This run uses the IHP SG13G2 PDK with a modified .lib file. The gates' delay, capacitance and power values were changed, so the results differ from those of the original IHP SG13G2. The other PDK files (.lef, .gds, wire RC) are unchanged.

[src/rtl/alu_instr_sequencer.sv]
// Moore control sequencer that fetches an instruction and drives the datapath strobes for ALU ops.
// Optional two-result MUL/DIV support (extra T6 state) is enabled by defining SEQ_MULDIV_EN.
module alu_instr_sequencer #(
  parameter int unsigned NUM_GPR   = 16,
  parameter int unsigned REG_SEL_W = 4,
  parameter int unsigned DATA_W    = 32
) (
  input  logic                 clk,
  input  logic                 reset,
  input  logic                 run,
  input  logic [DATA_W-1:0]    ir,
  input  logic                 mem_ready,
  output logic                 pc_out,
  output logic                 inc_pc,
  output logic                 mar_in,
  output logic                 z_in,
  output logic                 read,
  output logic                 mdr_in,
  output logic                 mdr_out,
  output logic                 ir_in,
  output logic                 y_in,
  output logic                 z_low_out,
  output logic                 z_high_out,
  output logic                 hi_in,
  output logic                 lo_in,
  output logic [NUM_GPR-1:0]   gpr_in,
  output logic [NUM_GPR-1:0]   gpr_out,
  output logic [3:0]           alu_op,
  output logic                 busy,
  output logic                 done,
  output logic                 illegal
);

  localparam int unsigned OP_W   = 5;
  localparam int unsigned OP_LSB = DATA_W - OP_W;
  localparam int unsigned RA_LSB = OP_LSB - REG_SEL_W;
  localparam int unsigned RB_LSB = RA_LSB - REG_SEL_W;
  localparam int unsigned RC_LSB = RB_LSB - REG_SEL_W;
  localparam logic [NUM_GPR-1:0] GPR_ONE = NUM_GPR'(1);

  typedef enum logic [3:0] {
    S_IDLE, S_T0, S_T1, S_T2, S_T3, S_T4, S_T5, S_DONE
`ifdef SEQ_MULDIV_EN
    , S_T6
`endif
  } state_t;

  state_t state;

  logic [OP_W-1:0]      opcode;
  logic [REG_SEL_W-1:0] ra, rb, rc;
  logic [3:0]           alu_op_dec;
  logic                 op_legal, is_muldiv, instr_legal;
  logic                 ra_ok, rb_ok, rc_ok;
  logic                 unused_ir;

  assign opcode    = ir[OP_LSB +: OP_W];
  assign ra        = ir[RA_LSB +: REG_SEL_W];
  assign rb        = ir[RB_LSB +: REG_SEL_W];
  assign rc        = ir[RC_LSB +: REG_SEL_W];
  assign unused_ir = ^ir[RC_LSB-1:0];

  // Field range check is only needed when the register file is smaller than the field can address.
  if (NUM_GPR >= (32'd1 << REG_SEL_W)) begin : g_full_rf
    assign ra_ok = 1'b1;
    assign rb_ok = 1'b1;
    assign rc_ok = 1'b1;
  end else begin : g_part_rf
    assign ra_ok = 32'(ra) < NUM_GPR;
    assign rb_ok = 32'(rb) < NUM_GPR;
    assign rc_ok = 32'(rc) < NUM_GPR;
  end

  always_comb begin : opcode_decode
    op_legal   = 1'b0;
    is_muldiv  = 1'b0;
    alu_op_dec = 4'b0000;
    case (opcode)
      5'b01001: begin op_legal = 1'b1; alu_op_dec = 4'b0000; end
      5'b01010: begin op_legal = 1'b1; alu_op_dec = 4'b0001; end
      5'b00011: begin op_legal = 1'b1; alu_op_dec = 4'b0010; end
      5'b00100: begin op_legal = 1'b1; alu_op_dec = 4'b0011; end
      5'b00101: begin op_legal = 1'b1; alu_op_dec = 4'b0100; end
      5'b00110: begin op_legal = 1'b1; alu_op_dec = 4'b0101; end
      5'b00111: begin op_legal = 1'b1; alu_op_dec = 4'b0110; end
      5'b01000: begin op_legal = 1'b1; alu_op_dec = 4'b0111; end
`ifdef SEQ_MULDIV_EN
      5'b01111: begin op_legal = 1'b1; alu_op_dec = 4'b1000; is_muldiv = 1'b1; end
      5'b10000: begin op_legal = 1'b1; alu_op_dec = 4'b1001; is_muldiv = 1'b1; end
`endif
      default: ;
    endcase
  end

  // MUL/DIV write HI/LO, so the ra field is don't-care for them.
  assign instr_legal = op_legal && rb_ok && rc_ok && (is_muldiv || ra_ok);

  always_ff @(posedge clk) begin : state_reg
    if (reset) begin
      state <= S_IDLE;
    end else begin
      case (state)
        S_IDLE: if (run) state <= S_T0;
        S_T0:   state <= S_T1;
        S_T1:   if (mem_ready) state <= S_T2;
        S_T2:   state <= S_T3;
        S_T3:   state <= instr_legal ? S_T4 : S_IDLE;
        S_T4:   state <= S_T5;
`ifdef SEQ_MULDIV_EN
        S_T5:   state <= is_muldiv ? S_T6 : S_DONE;
        S_T6:   state <= S_DONE;
`else
        S_T5:   state <= S_DONE;
`endif
        S_DONE: state <= run ? S_T0 : S_IDLE;
        default: state <= S_IDLE;
      endcase
    end
  end

  // Strobes decode from the state register and the IR contents only.
  always_comb begin : strobe_decode
    pc_out     = 1'b0;
    inc_pc     = 1'b0;
    mar_in     = 1'b0;
    z_in       = 1'b0;
    read       = 1'b0;
    mdr_in     = 1'b0;
    mdr_out    = 1'b0;
    ir_in      = 1'b0;
    y_in       = 1'b0;
    z_low_out  = 1'b0;
    z_high_out = 1'b0;
    hi_in      = 1'b0;
    lo_in      = 1'b0;
    gpr_in     = '0;
    gpr_out    = '0;
    alu_op     = 4'b0000;
    done       = 1'b0;
    illegal    = 1'b0;
    busy       = (state != S_IDLE);
    case (state)
      S_T0: begin
        pc_out = 1'b1;
        mar_in = 1'b1;
        inc_pc = 1'b1;
        z_in   = 1'b1;
      end
      S_T1: begin
        read   = 1'b1;
        mdr_in = 1'b1;
      end
      S_T2: begin
        mdr_out = 1'b1;
        ir_in   = 1'b1;
      end
      S_T3: begin
        if (instr_legal) begin
          gpr_out = GPR_ONE << rb;
          y_in    = 1'b1;
        end else begin
          illegal = 1'b1;
        end
      end
      S_T4: begin
        gpr_out = GPR_ONE << rc;
        z_in    = 1'b1;
        alu_op  = alu_op_dec;
      end
      S_T5: begin
        z_low_out = 1'b1;
`ifdef SEQ_MULDIV_EN
        if (is_muldiv) lo_in = 1'b1;
        else           gpr_in = GPR_ONE << ra;
`else
        gpr_in = GPR_ONE << ra;
`endif
      end
`ifdef SEQ_MULDIV_EN
      S_T6: begin
        z_high_out = 1'b1;
        hi_in      = 1'b1;
      end
`endif
      S_DONE: done = 1'b1;
      default: ;
    endcase
  end

endmodule

[config.mk]
export PLATFORM = ihp-sg13g2
export DESIGN_NAME = alu_instr_sequencer
export DESIGN_NICKNAME = d
export VERILOG_FILES = /design/src/rtl/alu_instr_sequencer.sv
export SDC_FILE = /design/constraint.sdc
export NUM_CORES = 1
export LEC_CHECK = 0
export BUFFER_PORTS_ARGS = -buffer_cell sg13g2_buf_2
export CAP_MARGIN = 40
export CORE_AREA = 24 24 87 90
export DETAILED_ROUTE_END_ITERATION = 10
export DIE_AREA = 0 0 111 114
export LIB_FILES = /design/modified/sg13g2_stdcell_typ_1p20V_25C.lib
export PLACE_DENSITY = 0.85
export SLEW_MARGIN = 20
export SYNTH_ARGS = -nofsm -noshare
export SYNTH_HDL_FRONTEND = slang
export SYNTH_SLANG_ARGS = --single-unit
[constraint.sdc]
create_clock -name clk -period 2.8 [get_ports clk]
set_input_delay 0.56 -clock clk [delete_from_list [all_inputs] [get_ports clk]]
set_output_delay 0.56 -clock clk [all_outputs]
set_load 0.02 [all_outputs]
[ihp-sg13g2_excerpts/config.mk]
# From ihp-sg13g2/config.mk (excerpt)
# A value set with ?= is a default, which the design's own settings replace.
export DONT_USE_CELLS += \
sg13g2_lgcp_1 \
sg13g2_sighold \
sg13g2_slgcp_1 \
sg13g2_dfrbp_2
export MIN_ROUTING_LAYER    ?= Metal2
export MAX_ROUTING_LAYER    ?= Metal5
[ihp-sg13g2_excerpts/tech.lef]
# From ihp-sg13g2/lef/sg13g2_tech.lef (excerpt)
LAYER Metal1
  TYPE ROUTING ;
  DIRECTION HORIZONTAL ;
  PITCH 0.42 ;
  WIDTH 0.16 ;
END Metal1
LAYER Metal2
  TYPE ROUTING ;
  DIRECTION VERTICAL ;
  PITCH 0.48 ;
  WIDTH 0.20 ;
END Metal2
LAYER Metal3
  TYPE ROUTING ;
  DIRECTION HORIZONTAL ;
  PITCH 0.42 ;
  WIDTH 0.20 ;
END Metal3
LAYER Metal4
  TYPE ROUTING ;
  DIRECTION VERTICAL ;
  PITCH 0.48 ;
  WIDTH 0.20 ;
END Metal4
LAYER Metal5
  TYPE ROUTING ;
  DIRECTION HORIZONTAL ;
  PITCH 0.42 ;
  WIDTH 0.20 ;
END Metal5
# From ihp-sg13g2/lef/sg13g2_stdcell.lef (excerpt)
SITE CoreSite
  CLASS CORE ;
  SIZE 0.48 BY 3.78 ;
END CoreSite
[ihp-sg13g2_excerpts/setRC.tcl]
# From ihp-sg13g2/setRC.tcl (excerpt)
# Resistance in kohm and capacitance in pF, per um of wire. Final timing uses extracted values instead.
set_layer_rc -layer Metal2 -resistance 2.53519E-03 -capacitance 1.69121E-04
set_layer_rc -layer Metal3 -resistance 1.54329E-03 -capacitance 1.82832E-04
set_layer_rc -layer Metal4 -resistance 6.31424E-04 -capacitance 1.66454E-04
set_layer_rc -layer Metal5 -resistance 6.84051E-04 -capacitance 8.57431E-05
set_wire_rc -signal -resistance 2.07259E-03 -capacitance 1.73072E-04
set_wire_rc -clock -resistance 2.48603E-03 -capacitance 1.44812E-04
[ihp-sg13g2_excerpts/modified/cells.lib]
/* modified .lib (not the original values) */
/* Excerpt of the modified library that the flow read. It holds, for a selection of cell families,
   the type with the most total area after synthesis (run 1). It also covers part of the worst setup
   path after layout (run 1). Some of that path's arcs have their delay table, with only the index
   points near the path's slews and loads. Where several tables fit an arc's edges, the slowest sets
   its delay; tables that set no delay on this path are left out. The other tables are samples, cut
   to their first index points. Other cells, attributes and tables are omitted. */
/* /design/modified/sg13g2_stdcell_typ_1p20V_25C.lib (modified) */
library (sg13g2_stdcell_typ_1p20V_25C) {
  delay_model : table_lookup;
  capacitive_load_unit (1,pf);
  leakage_power_unit : "1pW";
  time_unit : "1ns";
  voltage_unit : "1V";
  input_threshold_pct_fall : 50;
  input_threshold_pct_rise : 50;
  nom_voltage : 1.2;
  output_threshold_pct_fall : 50;
  output_threshold_pct_rise : 50;
  slew_lower_threshold_pct_fall : 20;
  slew_lower_threshold_pct_rise : 20;
  slew_upper_threshold_pct_fall : 80;
  slew_upper_threshold_pct_rise : 80;
  power_lut_template (POWER_7x7ds1) {
    variable_1 : input_transition_time;
    variable_2 : total_output_net_capacitance;
  }
  lu_table_template (TIMING_DELAY_7x7ds1) {
    variable_1 : input_net_transition;
    variable_2 : total_output_net_capacitance;
  }
  power_lut_template (passive_POWER_7x1ds1) {
    variable_1 : input_transition_time;
  }
  cell (sg13g2_a21oi_1) {
    area : 9.072;
    cell_leakage_power : 53.8042;
    pin (Y) {
      direction : "output";
      function : "!((A1*A2)+B1)";
      timing () {
        related_pin : "B1";
        timing_sense : negative_unate;
        timing_type : combinational;
        when : "(A1 * !A2)";
        cell_rise (TIMING_DELAY_7x7ds1) {
          index_1 ("0.0186, 0.0966");
          index_2 ("0.001, 0.0234");
          values ( \
            "0.036729, 0.147642", \
            "0.0593236, 0.176889" \
          );
        }
      }
    }
    pin (A1) {
      direction : "input";
      capacitance : 0.00289336;
    }
    pin (A2) {
      direction : "input";
      capacitance : 0.00292751;
    }
    pin (B1) {
      direction : "input";
      capacitance : 0.00276316;
    }
  }
  cell (sg13g2_and2_1) {
    area : 9.072;
    cell_leakage_power : 68.805;
    pin (X) {
      direction : "output";
      function : "(A*B)";
      timing () {
        related_pin : "A";
        timing_sense : positive_unate;
        timing_type : combinational;
        cell_rise (TIMING_DELAY_7x7ds1) {
          index_1 ("0.0186, 0.0966");
          index_2 ("0.001, 0.0234");
          values ( \
            "0.0643086, 0.13103", \
            "0.0955326, 0.163198" \
          );
        }
      }
    }
    pin (A) {
      direction : "input";
      capacitance : 0.00251713;
    }
    pin (B) {
      direction : "input";
      capacitance : 0.00251076;
    }
  }
  cell (sg13g2_buf_1) {
    area : 7.2576;
    cell_leakage_power : 67.2934;
    pin (X) {
      direction : "output";
      function : "A";
    }
    pin (A) {
      direction : "input";
      capacitance : 0.00190125;
    }
  }
  cell (sg13g2_buf_2) {
    area : 9.072;
    pin (X) {
      direction : "output";
      function : "A";
      timing () {
        related_pin : "A";
        timing_sense : positive_unate;
        timing_type : combinational;
        cell_fall (TIMING_DELAY_7x7ds1) {
          index_1 ("0.0186, 0.0966");
          index_2 ("0.001, 0.0468");
          values ( \
            "0.0549429, 0.110311", \
            "0.0875958, 0.144134" \
          );
        }
      }
    }
    pin (A) {
      direction : "input";
      capacitance : 0.00220018;
    }
  }
  cell (sg13g2_dfrbpq_1) {
    area : 48.9888;
    cell_leakage_power : 382.887;
    pin (Q) {
      direction : "output";
      function : "IQ";
      timing () {
        related_pin : "CLK";
        timing_sense : non_unate;
        timing_type : rising_edge;
        cell_rise (TIMING_DELAY_7x7ds1) {
          index_1 ("0.0186, 0.0966");
          index_2 ("0.001, 0.0234, 0.039");
          values ( \
            "0.109418, 0.155089, 0.18541", \
            "0.135718, 0.181791, 0.212194" \
          );
        }
      }
    }
    pin (CLK) {
      direction : "input";
      capacitance : 0.00274198;
      internal_power () {
        rise_power (passive_POWER_7x1ds1) {
          index_1 ("0.0186, 0.0966, 0.174");
          values ( \
            "0.0146922, 0.0141785, 0.0142136" \
          );
        }
      }
    }
    pin (D) {
      direction : "input";
      capacitance : 0.00140542;
    }
    pin (RESET_B) {
      direction : "input";
      capacitance : 0.00503579;
    }
    ff (IQ,IQN) {
      clear : "RESET_B'";
      clocked_on : "CLK";
      next_state : "D";
    }
  }
  cell (sg13g2_inv_1) {
    area : 5.4432;
    cell_leakage_power : 27.7214;
    pin (Y) {
      direction : "output";
      function : "!(A)";
      timing () {
        related_pin : "A";
        timing_sense : negative_unate;
        timing_type : combinational;
        cell_rise (TIMING_DELAY_7x7ds1) {
          index_1 ("0.0186, 0.0966");
          index_2 ("0.001, 0.0234");
          values ( \
            "0.0156292, 0.0645216", \
            "0.0302734, 0.096808" \
          );
        }
      }
    }
    pin (A) {
      direction : "input";
      capacitance : 0.00240866;
    }
  }
  cell (sg13g2_nand2_1) {
    area : 7.2576;
    cell_leakage_power : 46.31;
    pin (Y) {
      direction : "output";
      function : "!(A*B)";
    }
    pin (A) {
      direction : "input";
      capacitance : 0.0034054;
    }
    pin (B) {
      direction : "input";
      capacitance : 0.00351418;
    }
  }
  cell (sg13g2_nand4_1) {
    area : 10.8864;
    pin (Y) {
      direction : "output";
      function : "!(A*B*C*D)";
      timing () {
        related_pin : "C";
        timing_sense : negative_unate;
        timing_type : combinational;
        cell_fall (TIMING_DELAY_7x7ds1) {
          index_1 ("0.174, 0.3294, 0.6408");
          index_2 ("0.001, 0.0234");
          values ( \
            "0.137495, 0.35075", \
            "0.167145, 0.40319", \
            "0.207025, 0.492587" \
          );
        }
      }
    }
    pin (A) {
      direction : "input";
      capacitance : 0.00338782;
    }
    pin (B) {
      direction : "input";
      capacitance : 0.0035522;
    }
    pin (C) {
      direction : "input";
      capacitance : 0.0035743;
    }
    pin (D) {
      direction : "input";
      capacitance : 0.00353922;
    }
  }
  cell (sg13g2_nor2_1) {
    area : 7.2576;
    cell_leakage_power : 43.1202;
    pin (Y) {
      direction : "output";
      function : "!(A+B)";
      timing () {
        related_pin : "A";
        timing_sense : negative_unate;
        timing_type : combinational;
        cell_rise (TIMING_DELAY_7x7ds1) {
          index_1 ("0.0186, 0.0966, 0.174");
          index_2 ("0.001, 0.0234");
          values ( \
            "0.0331388, 0.136604", \
            "0.0518324, 0.161192", \
            "0.0619897, 0.182645" \
          );
        }
      }
      internal_power () {
        related_pin : "B";
        rise_power (POWER_7x7ds1) {
          index_1 ("0.0186, 0.0966");
          index_2 ("0.001, 0.0234, 0.039");
          values ( \
            "0.00206115, 0.00244667, 0.00244898", \
            "0.00198418, 0.00221294, 0.00224572" \
          );
        }
      }
    }
    pin (A) {
      direction : "input";
      capacitance : 0.00316231;
    }
    pin (B) {
      direction : "input";
      capacitance : 0.00303582;
    }
  }
  cell (sg13g2_o21ai_1) {
    area : 9.072;
    cell_leakage_power : 74.7176;
    pin (Y) {
      direction : "output";
      function : "!((A1+A2)*B1)";
      timing () {
        related_pin : "A2";
        timing_sense : negative_unate;
        timing_type : combinational;
        cell_rise (TIMING_DELAY_7x7ds1) {
          index_1 ("0.174, 0.3294, 0.6408");
          index_2 ("0.001, 0.0234");
          values ( \
            "0.0868336, 0.229436", \
            "0.110661, 0.281194", \
            "0.145827, 0.36383" \
          );
        }
      }
      internal_power () {
        related_pin : "B1";
        rise_power (POWER_7x7ds1) {
          index_1 ("0.0186, 0.0966, 0.174");
          index_2 ("0.001, 0.0234, 0.039");
          values ( \
            "0.00144996, 0.00188966, 0.00188313", \
            "0.00131865, 0.00168758, 0.00172094", \
            "0.0014456, 0.00156373, 0.00168047" \
          );
        }
      }
    }
    pin (A1) {
      direction : "input";
      capacitance : 0.00333783;
    }
    pin (A2) {
      direction : "input";
      capacitance : 0.00330719;
    }
    pin (B1) {
      direction : "input";
      capacitance : 0.00317753;
    }
  }
  cell (sg13g2_or2_1) {
    area : 9.072;
    cell_leakage_power : 63.1923;
    pin (X) {
      direction : "output";
      function : "(A+B)";
      timing () {
        related_pin : "A";
        timing_sense : positive_unate;
        timing_type : combinational;
        cell_rise (TIMING_DELAY_7x7ds1) {
          index_1 ("0.0186, 0.0966, 0.174");
          index_2 ("0.001, 0.0234");
          values ( \
            "0.045657, 0.0990962", \
            "0.0757596, 0.129623", \
            "0.0951726, 0.14974" \
          );
        }
      }
    }
    pin (A) {
      direction : "input";
      capacitance : 0.00219719;
    }
    pin (B) {
      direction : "input";
      capacitance : 0.00204444;
    }
  }
  cell (sg13g2_tiehi) {
    area : 7.2576;
    cell_leakage_power : 28.4524;
    pin (L_HI) {
      direction : "output";
      function : "1";
    }
  }
  cell (sg13g2_xnor2_1) {
    area : 14.5152;
    cell_leakage_power : 163.604;
    pin (Y) {
      direction : "output";
      function : "!(A^B)";
      timing () {
        related_pin : "B";
        timing_sense : non_unate;
        timing_type : combinational;
        cell_rise (TIMING_DELAY_7x7ds1) {
          index_1 ("0.0186, 0.0966");
          index_2 ("0.001, 0.0234, 0.039");
          values ( \
            "0.0334694, 0.127949, 0.191865", \
            "0.0535618, 0.153518, 0.217641" \
          );
        }
      }
    }
    pin (A) {
      direction : "input";
      capacitance : 0.00466609;
    }
    pin (B) {
      direction : "input";
      capacitance : 0.0042233;
    }
  }
}
(results with the modified .lib)
After elaboration in Yosys (flattened, before gate mapping)
Cells that the tools add are included.
- word-level logic and storage cells: 47
- flip-flop bits (word level): 4
- output and inout bits: 52
- reduce and logical (&&, ||, !) cells: 5
- mux-type cells: 21
- equal/unequal tests: 17
- shift-type cells: 3
- operators by type and width (kind ; number):
    $shl 1x4->16 const A ; 3
    $mux 16 ; 2
    $pmux 16 s2 ; 1
    $pmux 4 s8 ; 1
    $pmux 3 s7 ; 1
    $eq 5x3->1 const B ; 4
    $eq 4x3->1 const B ; 4
    $eq 5x4->1 const B ; 3
    $mux 1 ; 12
    $mux 4 ; 3
    $eq 4x2->1 const B ; 2
    $reduce_or 8->1 ; 1
    $eq 5x2->1 const B ; 1
    $eq 4x1->1 const B ; 1
    $logic_not 4->1 ; 1
    $ne 2x2->1 const B ; 2
    $reduce_bool 4->1 ; 1
    $mux 3 ; 1
    $reduce_and 2->1 ; 1
    $reduce_or 2->1 ; 1

Depth between registers and ports, before layout
Gate-level depths: netlist (run 1).
- depth after elaboration: 5
- mapped depth: 5
- gate-level depth less buffers: 4

Worst setup path before layout (run 1)
OpenSTA, ideal clock, no wires.
- path kind: input -> output
- start: input ir[28]
- end: output gpr_out[12]
- setup slack: 1.014 ns
- cell stages on the path: 4
- required time: 2.240 ns
- arrival: 1.226 ns
- cell sequence: a21oi_1 -> xnor2_1 -> nand4_1 -> o21ai_1
- cells in the longest elaborated chain, start to end: 5
- elaborated cells between the ends (all ways): 12
- classes of those cells: 8 x eq/ne; 3 x mux; 1 x reduce/logical
- ends and longest elaborated chain (item ; line ; text):
    start, declared ; 11 ; input logic [DATA_W-1:0] ir,
    $eq 5x4->1, or another cell as far along ; 78 ; case (opcode)
    $reduce_or 8->1 (no line) * ; n/a ;
    $mux 1 * ; 78 ;
    $mux 16 * ; 158 ; if (instr_legal) begin
    $pmux 16 s2 * ; 142 ; case (state)
    end, declared ; 27 ; output logic [NUM_GPR-1:0] gpr_out,
Mark *: on every way between the ends. The rest lies on a longest branch, timed or not.

Final worst setup path (run 1)
- start: input ir[29]
- end: output gpr_out[15]
Same word-level chain as after synthesis.

The excerpt's cells in the synthesized netlist (run 1)
- cells by type (cell type ; number ; total area (µm²)):
    o21ai_1 ; 17 ; 154.2
    nor2_1 ; 21 ; 152.4
    dfrbpq_1 ; 3 ; 147.0
    nand2_1 ; 17 ; 123.4
    buf_1 ; 10 ; 72.6
    a21oi_1 ; 5 ; 45.4
    inv_1 ; 8 ; 43.5
    nand4_1 ; 4 ; 43.5
    xnor2_1 ; 2 ; 29.0
    and2_1 ; 3 ; 27.2
    buf_2 ; 3 ; 27.2
    or2_1 ; 1 ; 9.1
    tiehi ; 1 ; 7.3
    other types (15) ; 47 ; 533.4
    all cells ; 142 ; 1415.2

Cell delays on the worst setup path of the routed design (run 1)
Extracted parasitics: loads include the wires, and delays are computed at the effective capacitance, not at the whole load.
- path kind: input -> output
- input arrival: 0.5600 ns
- arcs (cell type ; pins ; edges ; input wire delay (ns) ; input transition (ns) ; load (pF) ; arc delay (ns)):
    buf_2 ; A to X ; fall to fall ; 0.0000 ; 0.0001 ; 0.0168 ; 0.0661
    a21oi_1 ; B1 to Y ; fall to rise ; 0.0000 ; 0.0333 ; 0.0055 ; 0.0634
    xnor2_1 ; B to Y ; rise to rise ; 0.0000 ; 0.0597 ; 0.0315 ; 0.1743
    nand4_1 ; C to Y ; rise to fall ; 0.0002 ; 0.1984 ; 0.0208 ; 0.3340
    o21ai_1 ; A2 to Y ; fall to rise ; 0.0004 ; 0.2943 ; 0.0043 ; 0.1294
    buf_2 ; A to X ; rise to rise ; 0.0000 ; 0.0951 ; 0.0236 ; 0.1148
- arrival: 1.4434 ns
- required time: 2.2400 ns
- setup slack: 0.7966 ns

(results with the modified .lib)
==> metrics.log, run 1 <==
[metrics] Total GRT Usage: 5.13%
[metrics] number of antenna violations at the first check in global routing: 0
[metrics] fin crit share: 71.6%
[metrics] number of flip-flops under the largest register name: 3
[metrics] clock root cell: sg13g2_buf_2
[metrics] final setup violating endpoints: 0
[metrics] kind of cell adding the most delay to the critical path: simple AND/OR/NAND/NOR gates
[metrics] post-CTS clock slew at the launch and capture registers of the worst setup and hold paths: 20 ps
[metrics] Yosys warnings: 1
[metrics] routed wire length per instance: approximately 23 um
[metrics] H-tree depth: 1
[metrics] post-layout power: a little over 0.0004 W
[metrics] Metal3 Wirelength: 2500 um
[metrics] most frequently used flop master after synthesis: sg13g2_dfrbpq_1
[metrics] synthesized area per cell: 9.97 sq um
[metrics] RSZ-0062 raised after global routing: no
[metrics] amount of wire on Metal4 after detailed routing: about 25 um
[metrics] status: complete, no violations
[metrics] TritonCTS Buffers: 3
[metrics] remaining antenna violation count after routing: 0
[metrics] routed via count: ~1,100
[metrics] sum of negative setup slack: 0 ps
[metrics] number of global-route vias before repair: 1,070
[metrics] path category of the worst min-delay check: flip-flop to flip-flop
[metrics] count of routing violations after the opening detailed-route iteration: 92
[metrics] slowest library cell on the worst path: sg13g2_nand4_1
[metrics] count of input and output buffers: 68
[metrics] data required time of the critical path: 2240 ps
[metrics] arrival time of data at the critical path endpoint: 1440 ps
[metrics] highest fanout seen on the critical path: 7
[metrics] DIE HEIGHT: 114 um
[metrics] number of max-cap violations: 0
[metrics] cell count after synthesis: 142
[metrics] TritonCTS clock tree: built
[metrics] Starting Density: 37.2%
[metrics] first-pass iteration count of the detailed router: 5
[metrics] Hold Slack: around 260 ps
[metrics] CORE AREA: around 3800 sq um
[metrics] well tap count: 0
[metrics] postcts setup bufs: 0
[metrics] HPWL after detailed placement: between 4000 and 5000 um
[metrics] setup skew after layout: around 0.20 ps
[metrics] clock period minus worst slack: about 2000 ps
[metrics] Post-Route WL: between 4000 and 5000 um
[metrics] flip-flop and latch count after synthesis: 3
[metrics] Max-Slew Margin vs Limit: between 80% and 90%
[metrics] crit path launch type: primary input
[metrics] dominant cell type by area after synthesis: sg13g2_o21ai_1
[metrics] I/O pin count: 88
[metrics] fillers: 261
[metrics] Clk Latency, worst-skew pair: about 120 ps
[metrics] total power per unit cell area: between 200 and 250 nW/um^2
[metrics] Setup Crit Path Kind: primary input to primary output
[metrics] RePlAce Congestion: 0.585
[metrics] slowest stage delay, CP: 330 ps
[metrics] worst supply voltage drop on vdd: approximately 3400 uV
[metrics] static leakage power: 61.8 nW
[metrics] routed via count divided by cell count: 5.24
[metrics] buffer and inverter count on the worst path: 2
[metrics] number of max-fanout violations in the final report: 0
[metrics] fin nets: between 200 and 250
[metrics] summed instance area of the synthesized netlist: around 1400 sq um
[metrics] final slew viol count: 0
[metrics] type of destination of the critical path: primary output
[metrics] area share of the largest cell type after synthesis: between 10% and 20%
[metrics] most used standard cells in the synthesized netlist: sg13g2_nor2_1, sg13g2_nand2_1, sg13g2_o21ai_1
[metrics] Rows: 16
[metrics] Unique masters post-synth: 28
[metrics] cts hold-fix bufs: 0
[metrics] Area Growth Syn to Fin: 39.4%
[metrics] sequence of cells on the critical path: buf_2 > a21oi_1 > xnor2_1 > nand4_1 > o21ai_1 > buf_2
[metrics] Tightest Pin Transition: 387 ps
[metrics] CP most frequent cell: sg13g2_buf_2
[metrics] wl on Metal2: between 2000 and 2500 um
[metrics] number of gates resized after CTS: 0
[metrics] maximum number of pins on one net before global-route repair: 9
[metrics] horizontal die dimension: approximately 110 um
[metrics] timing-limited maximum frequency: ~500 MHz
[metrics] diode insertion count for antenna repair: 0
[metrics] cell types with the largest area share after synthesis: sg13g2_o21ai_1, sg13g2_nor2_1, sg13g2_dfrbpq_1, sg13g2_nand2_1, sg13g2_nor3_1
[metrics] die area: around 13,000 sq um
[metrics] total global routing overflow: 0
[metrics] number of buffers on the longest clock path: 2
[metrics] DRC errors left: 0
[metrics] most frequent cell after synthesis: sg13g2_nor2_1
[metrics] sequential element share of the synthesized area: around a tenth
[metrics] CTS sink cnt: 3
[metrics] fraction of final layout cells with drive strength greater than 1: between 30% and 40%
[metrics] final-report hold violation count: 0
[metrics] first-pass GRT wire length: 7050 um
-- metrics by stage --
step	utilization, %	worst slack (ps)	instances	area, sq um
2_1_floorplan	-	1010	147	1450
3_3_place_gp	50.8	825	203	1930
3_5_place_dp	50.8	819	203	1930
4_1_cts	51.9	816	207	1970
5_1_grt	51.9	653	207	1970
6_report	51.9	797	207	1970
-- worst reg2reg max path, stage by stage, from the launching register on --
cell,delay [ps]
sg13g2_dfrbpq_1,160
sg13g2_buf_1,130
sg13g2_nand2b_1,150
sg13g2_nor2_1,80
sg13g2_nand3_1,130
sg13g2_a21oi_1,70
-- area by class of cell --
cell class                 instances  area [sq um]  share of cell area (%)
multi-input combinational        114          1050                    53.3
timing repair buffer              71           639                    32.4
sequential                         3           147                    7.45
tie                                7          50.8                    2.58
inverter                           8          43.5                    2.21
clock buffer                       4          41.7                    2.12
-- placed cells by master, fill, tap and decap left out --
cell	synthesis	routed
sg13g2_nor3_2	4	4
sg13g2_nor2b_1	5	5
sg13g2_buf_2	3	71
sg13g2_nand3b_1	3	3
sg13g2_nand3_1	6	6
sg13g2_tielo	1	4
sg13g2_nor2_1	21	21
sg13g2_and3_1	1	1
sg13g2_nand2_1	17	17
sg13g2_buf_1	10	3
sg13g2_and2_1	3	3
sg13g2_xnor2_1	2	2
sg13g2_dfrbpq_1	3	3
sg13g2_a21o_1	1	1
sg13g2_o21ai_1	17	17
sg13g2_or2_1	1	1
sg13g2_a22oi_1	2	2
sg13g2_nand2b_1	7	7
sg13g2_tiehi	1	3
sg13g2_xor2_1	1	1
sg13g2_nor4_1	3	3
sg13g2_buf_4	1	1
sg13g2_inv_1	8	8
sg13g2_a21oi_1	5	5
sg13g2_a221oi_1	1	1
sg13g2_nor3_1	10	10
sg13g2_nand4_1	4	4
-- power breakdown --
| group | total [W] | internal [W] | switching, W |
|---|---|---|---|
| clock | 0.0000534 | 0.0000410 | 0.0000124 |
| sequential | 0.000123 | 0.000110 | 0.0000128 |
| combinational | 0.000236 | 0.0000939 | 0.000142 |
| total | 0.000412 | 0.000245 | 0.000167 |
-- worst paths after layout --
| kind | startpoint | to | slack [ps] | depth (start not counted) |
|---|---|---|---|---|
| worst max-delay path | ir[29] | gpr_out[15] | 800 | 6 |
| worst min-delay path | state[1] | state[1] | 260 | 2 |
| worst max register to register | state[1] | state[2] | 2010 | 5 |
| worst min register to register | state[1] | state[1] | 260 | 2 |
-- cells by family after synthesis --
| kind of cell | Yosys count | share of synthesized area (%) |
|---|---|---|
| AO/OA/AOI/OAI | 26 | 17.6 |
| buffers and inverters | 23 | 14.4 |
| other | 2 | 1.03 |
| flip-flops | 3 | 10.4 |
| AND/OR/NAND/NOR | 85 | 53.6 |
| XOR/XNOR | 3 | 3.08 |
-- metal layers --
metal	share of wire (%)	global-route usage [%]
Metal5	0	0
Metal4	0.52	0
Metal3	52	9.29
Metal2	47	11.5
(Power assumes the default switching activity.)
==> run 2: changes to the inputs <==
--- a/config.mk
+++ b/config.mk
@@ -5,13 +5,14 @@
 export SDC_FILE = /design/constraint.sdc
 export NUM_CORES = 1
 export LEC_CHECK = 0
+export ABC_AREA = 1
 export BUFFER_PORTS_ARGS = -buffer_cell sg13g2_buf_2
 export CAP_MARGIN = 40
-export CORE_AREA = 24 24 87 90
+export CORE_MARGIN = 24
+export CORE_UTILIZATION = 37
 export DETAILED_ROUTE_END_ITERATION = 10
-export DIE_AREA = 0 0 111 114
 export LIB_FILES = /design/modified/sg13g2_stdcell_typ_1p20V_25C.lib
-export PLACE_DENSITY = 0.85
+export PLACE_DENSITY = 0.83
 export SLEW_MARGIN = 20
 export SYNTH_ARGS = -nofsm -noshare
 export SYNTH_HDL_FRONTEND = slang
==> constraint.sdc (replaced) <==
create_clock -name clk -period 2 [get_ports clk]
set_input_delay 0.4 -clock clk [delete_from_list [all_inputs] [get_ports clk]]
set_output_delay 0.4 -clock clk [all_outputs]
set_load 0.02 [all_outputs]
(results with the modified .lib)
==> run 2 against run 1 <==
Area after synthesis increased by 15%; global-route usage rose by 0.19 points; power is 16% lower; core utilization is 4.1 points higher; critical endpoint is now gpr_out[13]; largest cell class unchanged; highest routed layer unchanged.
==> metrics.log, run 2 <==
[metrics] slowest library cell on the worst path: sg13g2_buf_1
[metrics] path category of the worst min-delay check: flip-flop to flip-flop
[metrics] synthesized area per cell: between 9 and 10 sq um
[metrics] clock root cell: sg13g2_buf_2
[metrics] summed instance area of the synthesized netlist: around 1600 sq um
[metrics] RePlAce Congestion: between 0.5 and 0.6
[metrics] data required time of the critical path: 1600 ps
[metrics] routed via count: 1,310
[metrics] crit path launch type: primary input
[metrics] I/O pin count: between 80 and 90
[metrics] fin crit share: 77.7%
[metrics] remaining antenna violation count after routing: 0
[metrics] CORE AREA: 4010 sq um
[metrics] number of antenna violations at the first check in global routing: 0
[metrics] number of buffers on the longest clock path: 2
[metrics] sequence of cells on the critical path: buf_2 > inv_1 > nor3_2 > a21oi_1 > a21oi_2 > buf_1 > a21oi_1 > inv_1 > buf_2
[metrics] Area Growth Syn to Fin: 37.7%
[metrics] amount of wire on Metal4 after detailed routing: around 73 um
[metrics] most used standard cells in the synthesized netlist: sg13g2_inv_1, sg13g2_nor4_1, sg13g2_nor2_1
[metrics] Yosys warnings: 1
[metrics] postcts setup bufs: 0
[metrics] sequential power share: 37.3%
[metrics] number of max-fanout violations in the final report: 0
[metrics] post-route core utilization: a little under three fifths
[metrics] Max-Slew Margin vs Limit: ~94%
[metrics] first-pass iteration count of the detailed router: 4
[metrics] kind of cell adding the most delay to the critical path: buffers and inverters
[metrics] number of global-route vias before repair: roughly 1,300
[metrics] status: complete, no violations
[metrics] cts hold-fix bufs: 0
[metrics] Placed Instances: 240
[metrics] Metal3 Wirelength: between 2000 and 3000 um
[metrics] DRC errors left: 0
[metrics] sequential element share of the synthesized area: a little under a tenth
[metrics] part of the power in combinational logic: between 40% and 50%
[metrics] Total GRT Usage: between 5 and 6%
[metrics] commonest non-fill, non-tap cells in the layout: sg13g2_buf_2, sg13g2_inv_1, sg13g2_nor4_1, sg13g2_nor2_1, sg13g2_a21oi_1
[metrics] fillers: roughly 260
[metrics] post-CTS clock slew at the launch and capture registers of the worst setup and hold paths: approximately 30 ps
[metrics] final slew viol count: 0
[metrics] routed wire length per instance: roughly 22 um
[metrics] TritonCTS clock tree: built
[metrics] Rows: 16
[metrics] total global routing overflow: 0
[metrics] cell count after synthesis: approximately 180
[metrics] most common library cell in the layout ignoring fill and taps: sg13g2_buf_2
[metrics] switching share of power: between 30% and 40%
[metrics] Int Pwr: ~0.00023 W
[metrics] count of routing violations after the opening detailed-route iteration: between 80 and 90
[metrics] RSZ-0062 raised after global routing: no
[metrics] cell types with the largest area share after synthesis: sg13g2_nor4_1, sg13g2_inv_1, sg13g2_a21oi_1, sg13g2_nor2_1, sg13g2_dfrbpq_1
[metrics] H-tree depth: 1
[metrics] Clk Latency, worst-skew pair: roughly 120 ps
[metrics] Setup Crit Path Kind: primary input to primary output
[metrics] diode insertion count for antenna repair: 0
[metrics] worst supply voltage drop on vdd: 3210 uV
[metrics] flip-flop and latch count after synthesis: 3
[metrics] most frequent cell after synthesis: sg13g2_inv_1
[metrics] arrival time of data at the critical path endpoint: between 1000 and 1500 ps
[metrics] final-report hold violation count: 0
[metrics] maximum number of pins on one net before global-route repair: 9
[metrics] die area: ~13,000 sq um
[metrics] TritonCTS Buffers: 3
[metrics] Unique masters post-synth: 22
[metrics] part of the power in the clock network: 22.8%
[metrics] number of flip-flops under the largest register name: 3
[metrics] wl on Metal2: between 2000 and 3000 um
[metrics] DIE HEIGHT: between 100 and 150 um
[metrics] count of input and output buffers: 68
[metrics] most frequently used flop master after synthesis: sg13g2_dfrbpq_1
[metrics] final setup violating endpoints: 0
[metrics] timing-limited maximum frequency: about 640 MHz
[metrics] number of max-cap violations: 0
[metrics] type of destination of the critical path: primary output
[metrics] CTS sink cnt: 3
[metrics] Post-Route WL: around 5300 um
[metrics] slowest stage delay, CP: about 160 ps
[metrics] sum of negative setup slack: 0 ps
[metrics] highest fanout seen on the critical path: 8
[metrics] HPWL after detailed placement: roughly 4600 um
[metrics] routed via count divided by cell count: 5.37
[metrics] horizontal die dimension: around 110 um
[metrics] total power per unit cell area: ~150 nW/um^2
[metrics] fraction of final layout cells with drive strength greater than 1: between 30% and 40%
[metrics] clock period minus worst slack: around 1600 ps
[metrics] dominant cell type by area after synthesis: sg13g2_nor4_1
[metrics] Tightest Pin Transition: approximately 160 ps
[metrics] buffer and inverter count on the worst path: 5
[metrics] final non-filler cell total: ~240
[metrics] switching power summed over all nets: 0.000115 W
[metrics] first-pass GRT wire length: roughly 7600 um
[metrics] Starting Density: 40.6%
[metrics] setup skew after layout: roughly 0.4 ps
[metrics] area share of the largest cell type after synthesis: between 20% and 30%
[metrics] static leakage power: 59.8 nW
[metrics] well tap count: 0
[metrics] number of gates resized after CTS: 0
[metrics] fin nets: 281
run 2: changes by cell type in the layout (fill, tap and decap cells not counted), moves of 7 or more:
cell / delta
sg13g2_buf_1: +7
sg13g2_nor4_1: +29
sg13g2_nand2_1: -10
sg13g2_a21oi_1: +15
sg13g2_o21ai_1: -17
sg13g2_nand2b_1: -7
sg13g2_inv_1: +26
run 2: cell type report:
cell class | instances | area [sq um] | area share, %
tie cells | 7 | 50.8 | 2.27
flip-flops and latches | 3 | 147 | 6.56
clock buffers | 4 | 41.7 | 1.86
inverters | 36 | 200 | 8.91
multi-input cells | 116 | 1110 | 49.6
repair buffers | 78 | 689 | 30.8
run 2: final timing paths:
kind,from,to,slack (ps),cells past startpoint
min reg2reg,state[1],state[1],300,2
max reg2reg,state[0],state[2],1220,6
max,ir[30],gpr_out[13],450,9
min,state[1],state[1],300,2
run 2: worst min-delay path: cells and delay by family, from the launching register on:
family           cells  cell delay, ps
flip-flops           1             140
AND/OR/NAND/NOR      2             150
run 2: cell families after synthesis:
logic type / synth area share [%]
AOI/OAI and AO/OA: 13.4
DFF: 9.03
other: 0.892
buffers and inverters: 21.7
and+or+nand+nor: 55.0
run 2: power groups by stage:
stage,Sequential (W),Clock [W],Combinational [W]
global placement,0.000129,0,0.000136
detailed placement,0.000129,0,0.000138
floorplan,0.000127,0,0.0000908
finish,0.000128,0.0000785,0.000138
CTS,0.000128,0.0000790,0.000138
global route,0.000130,0.0000814,0.000151
run 2: per-stage QoR:
step / worst slack, ps / total power, W / instance area [sq um] / hold slack [ps]
6_report: 446 / 0.000345 / 2240 / 304
5_1_grt: 384 / 0.000362 / 2240 / 332
3_3_place_gp: 470 / 0.000265 / 2200 / 293
2_1_floorplan: 678 / 0.000217 / 1660 / 271
4_1_cts: 463 / 0.000346 / 2240 / 309
3_5_place_dp: 467 / 0.000267 / 2200 / 304
run 2: per-layer routing:
layer | GRT usage [%] | share of wire (%) | vias to the layer above
Metal3 | 8.90 | 49 | 15
Metal4 | 0 | 1.4 | 0
Metal2 | 12.8 | 50 | 581
Metal5 | 0 | 0 | -
Metal1 | - | - | 714
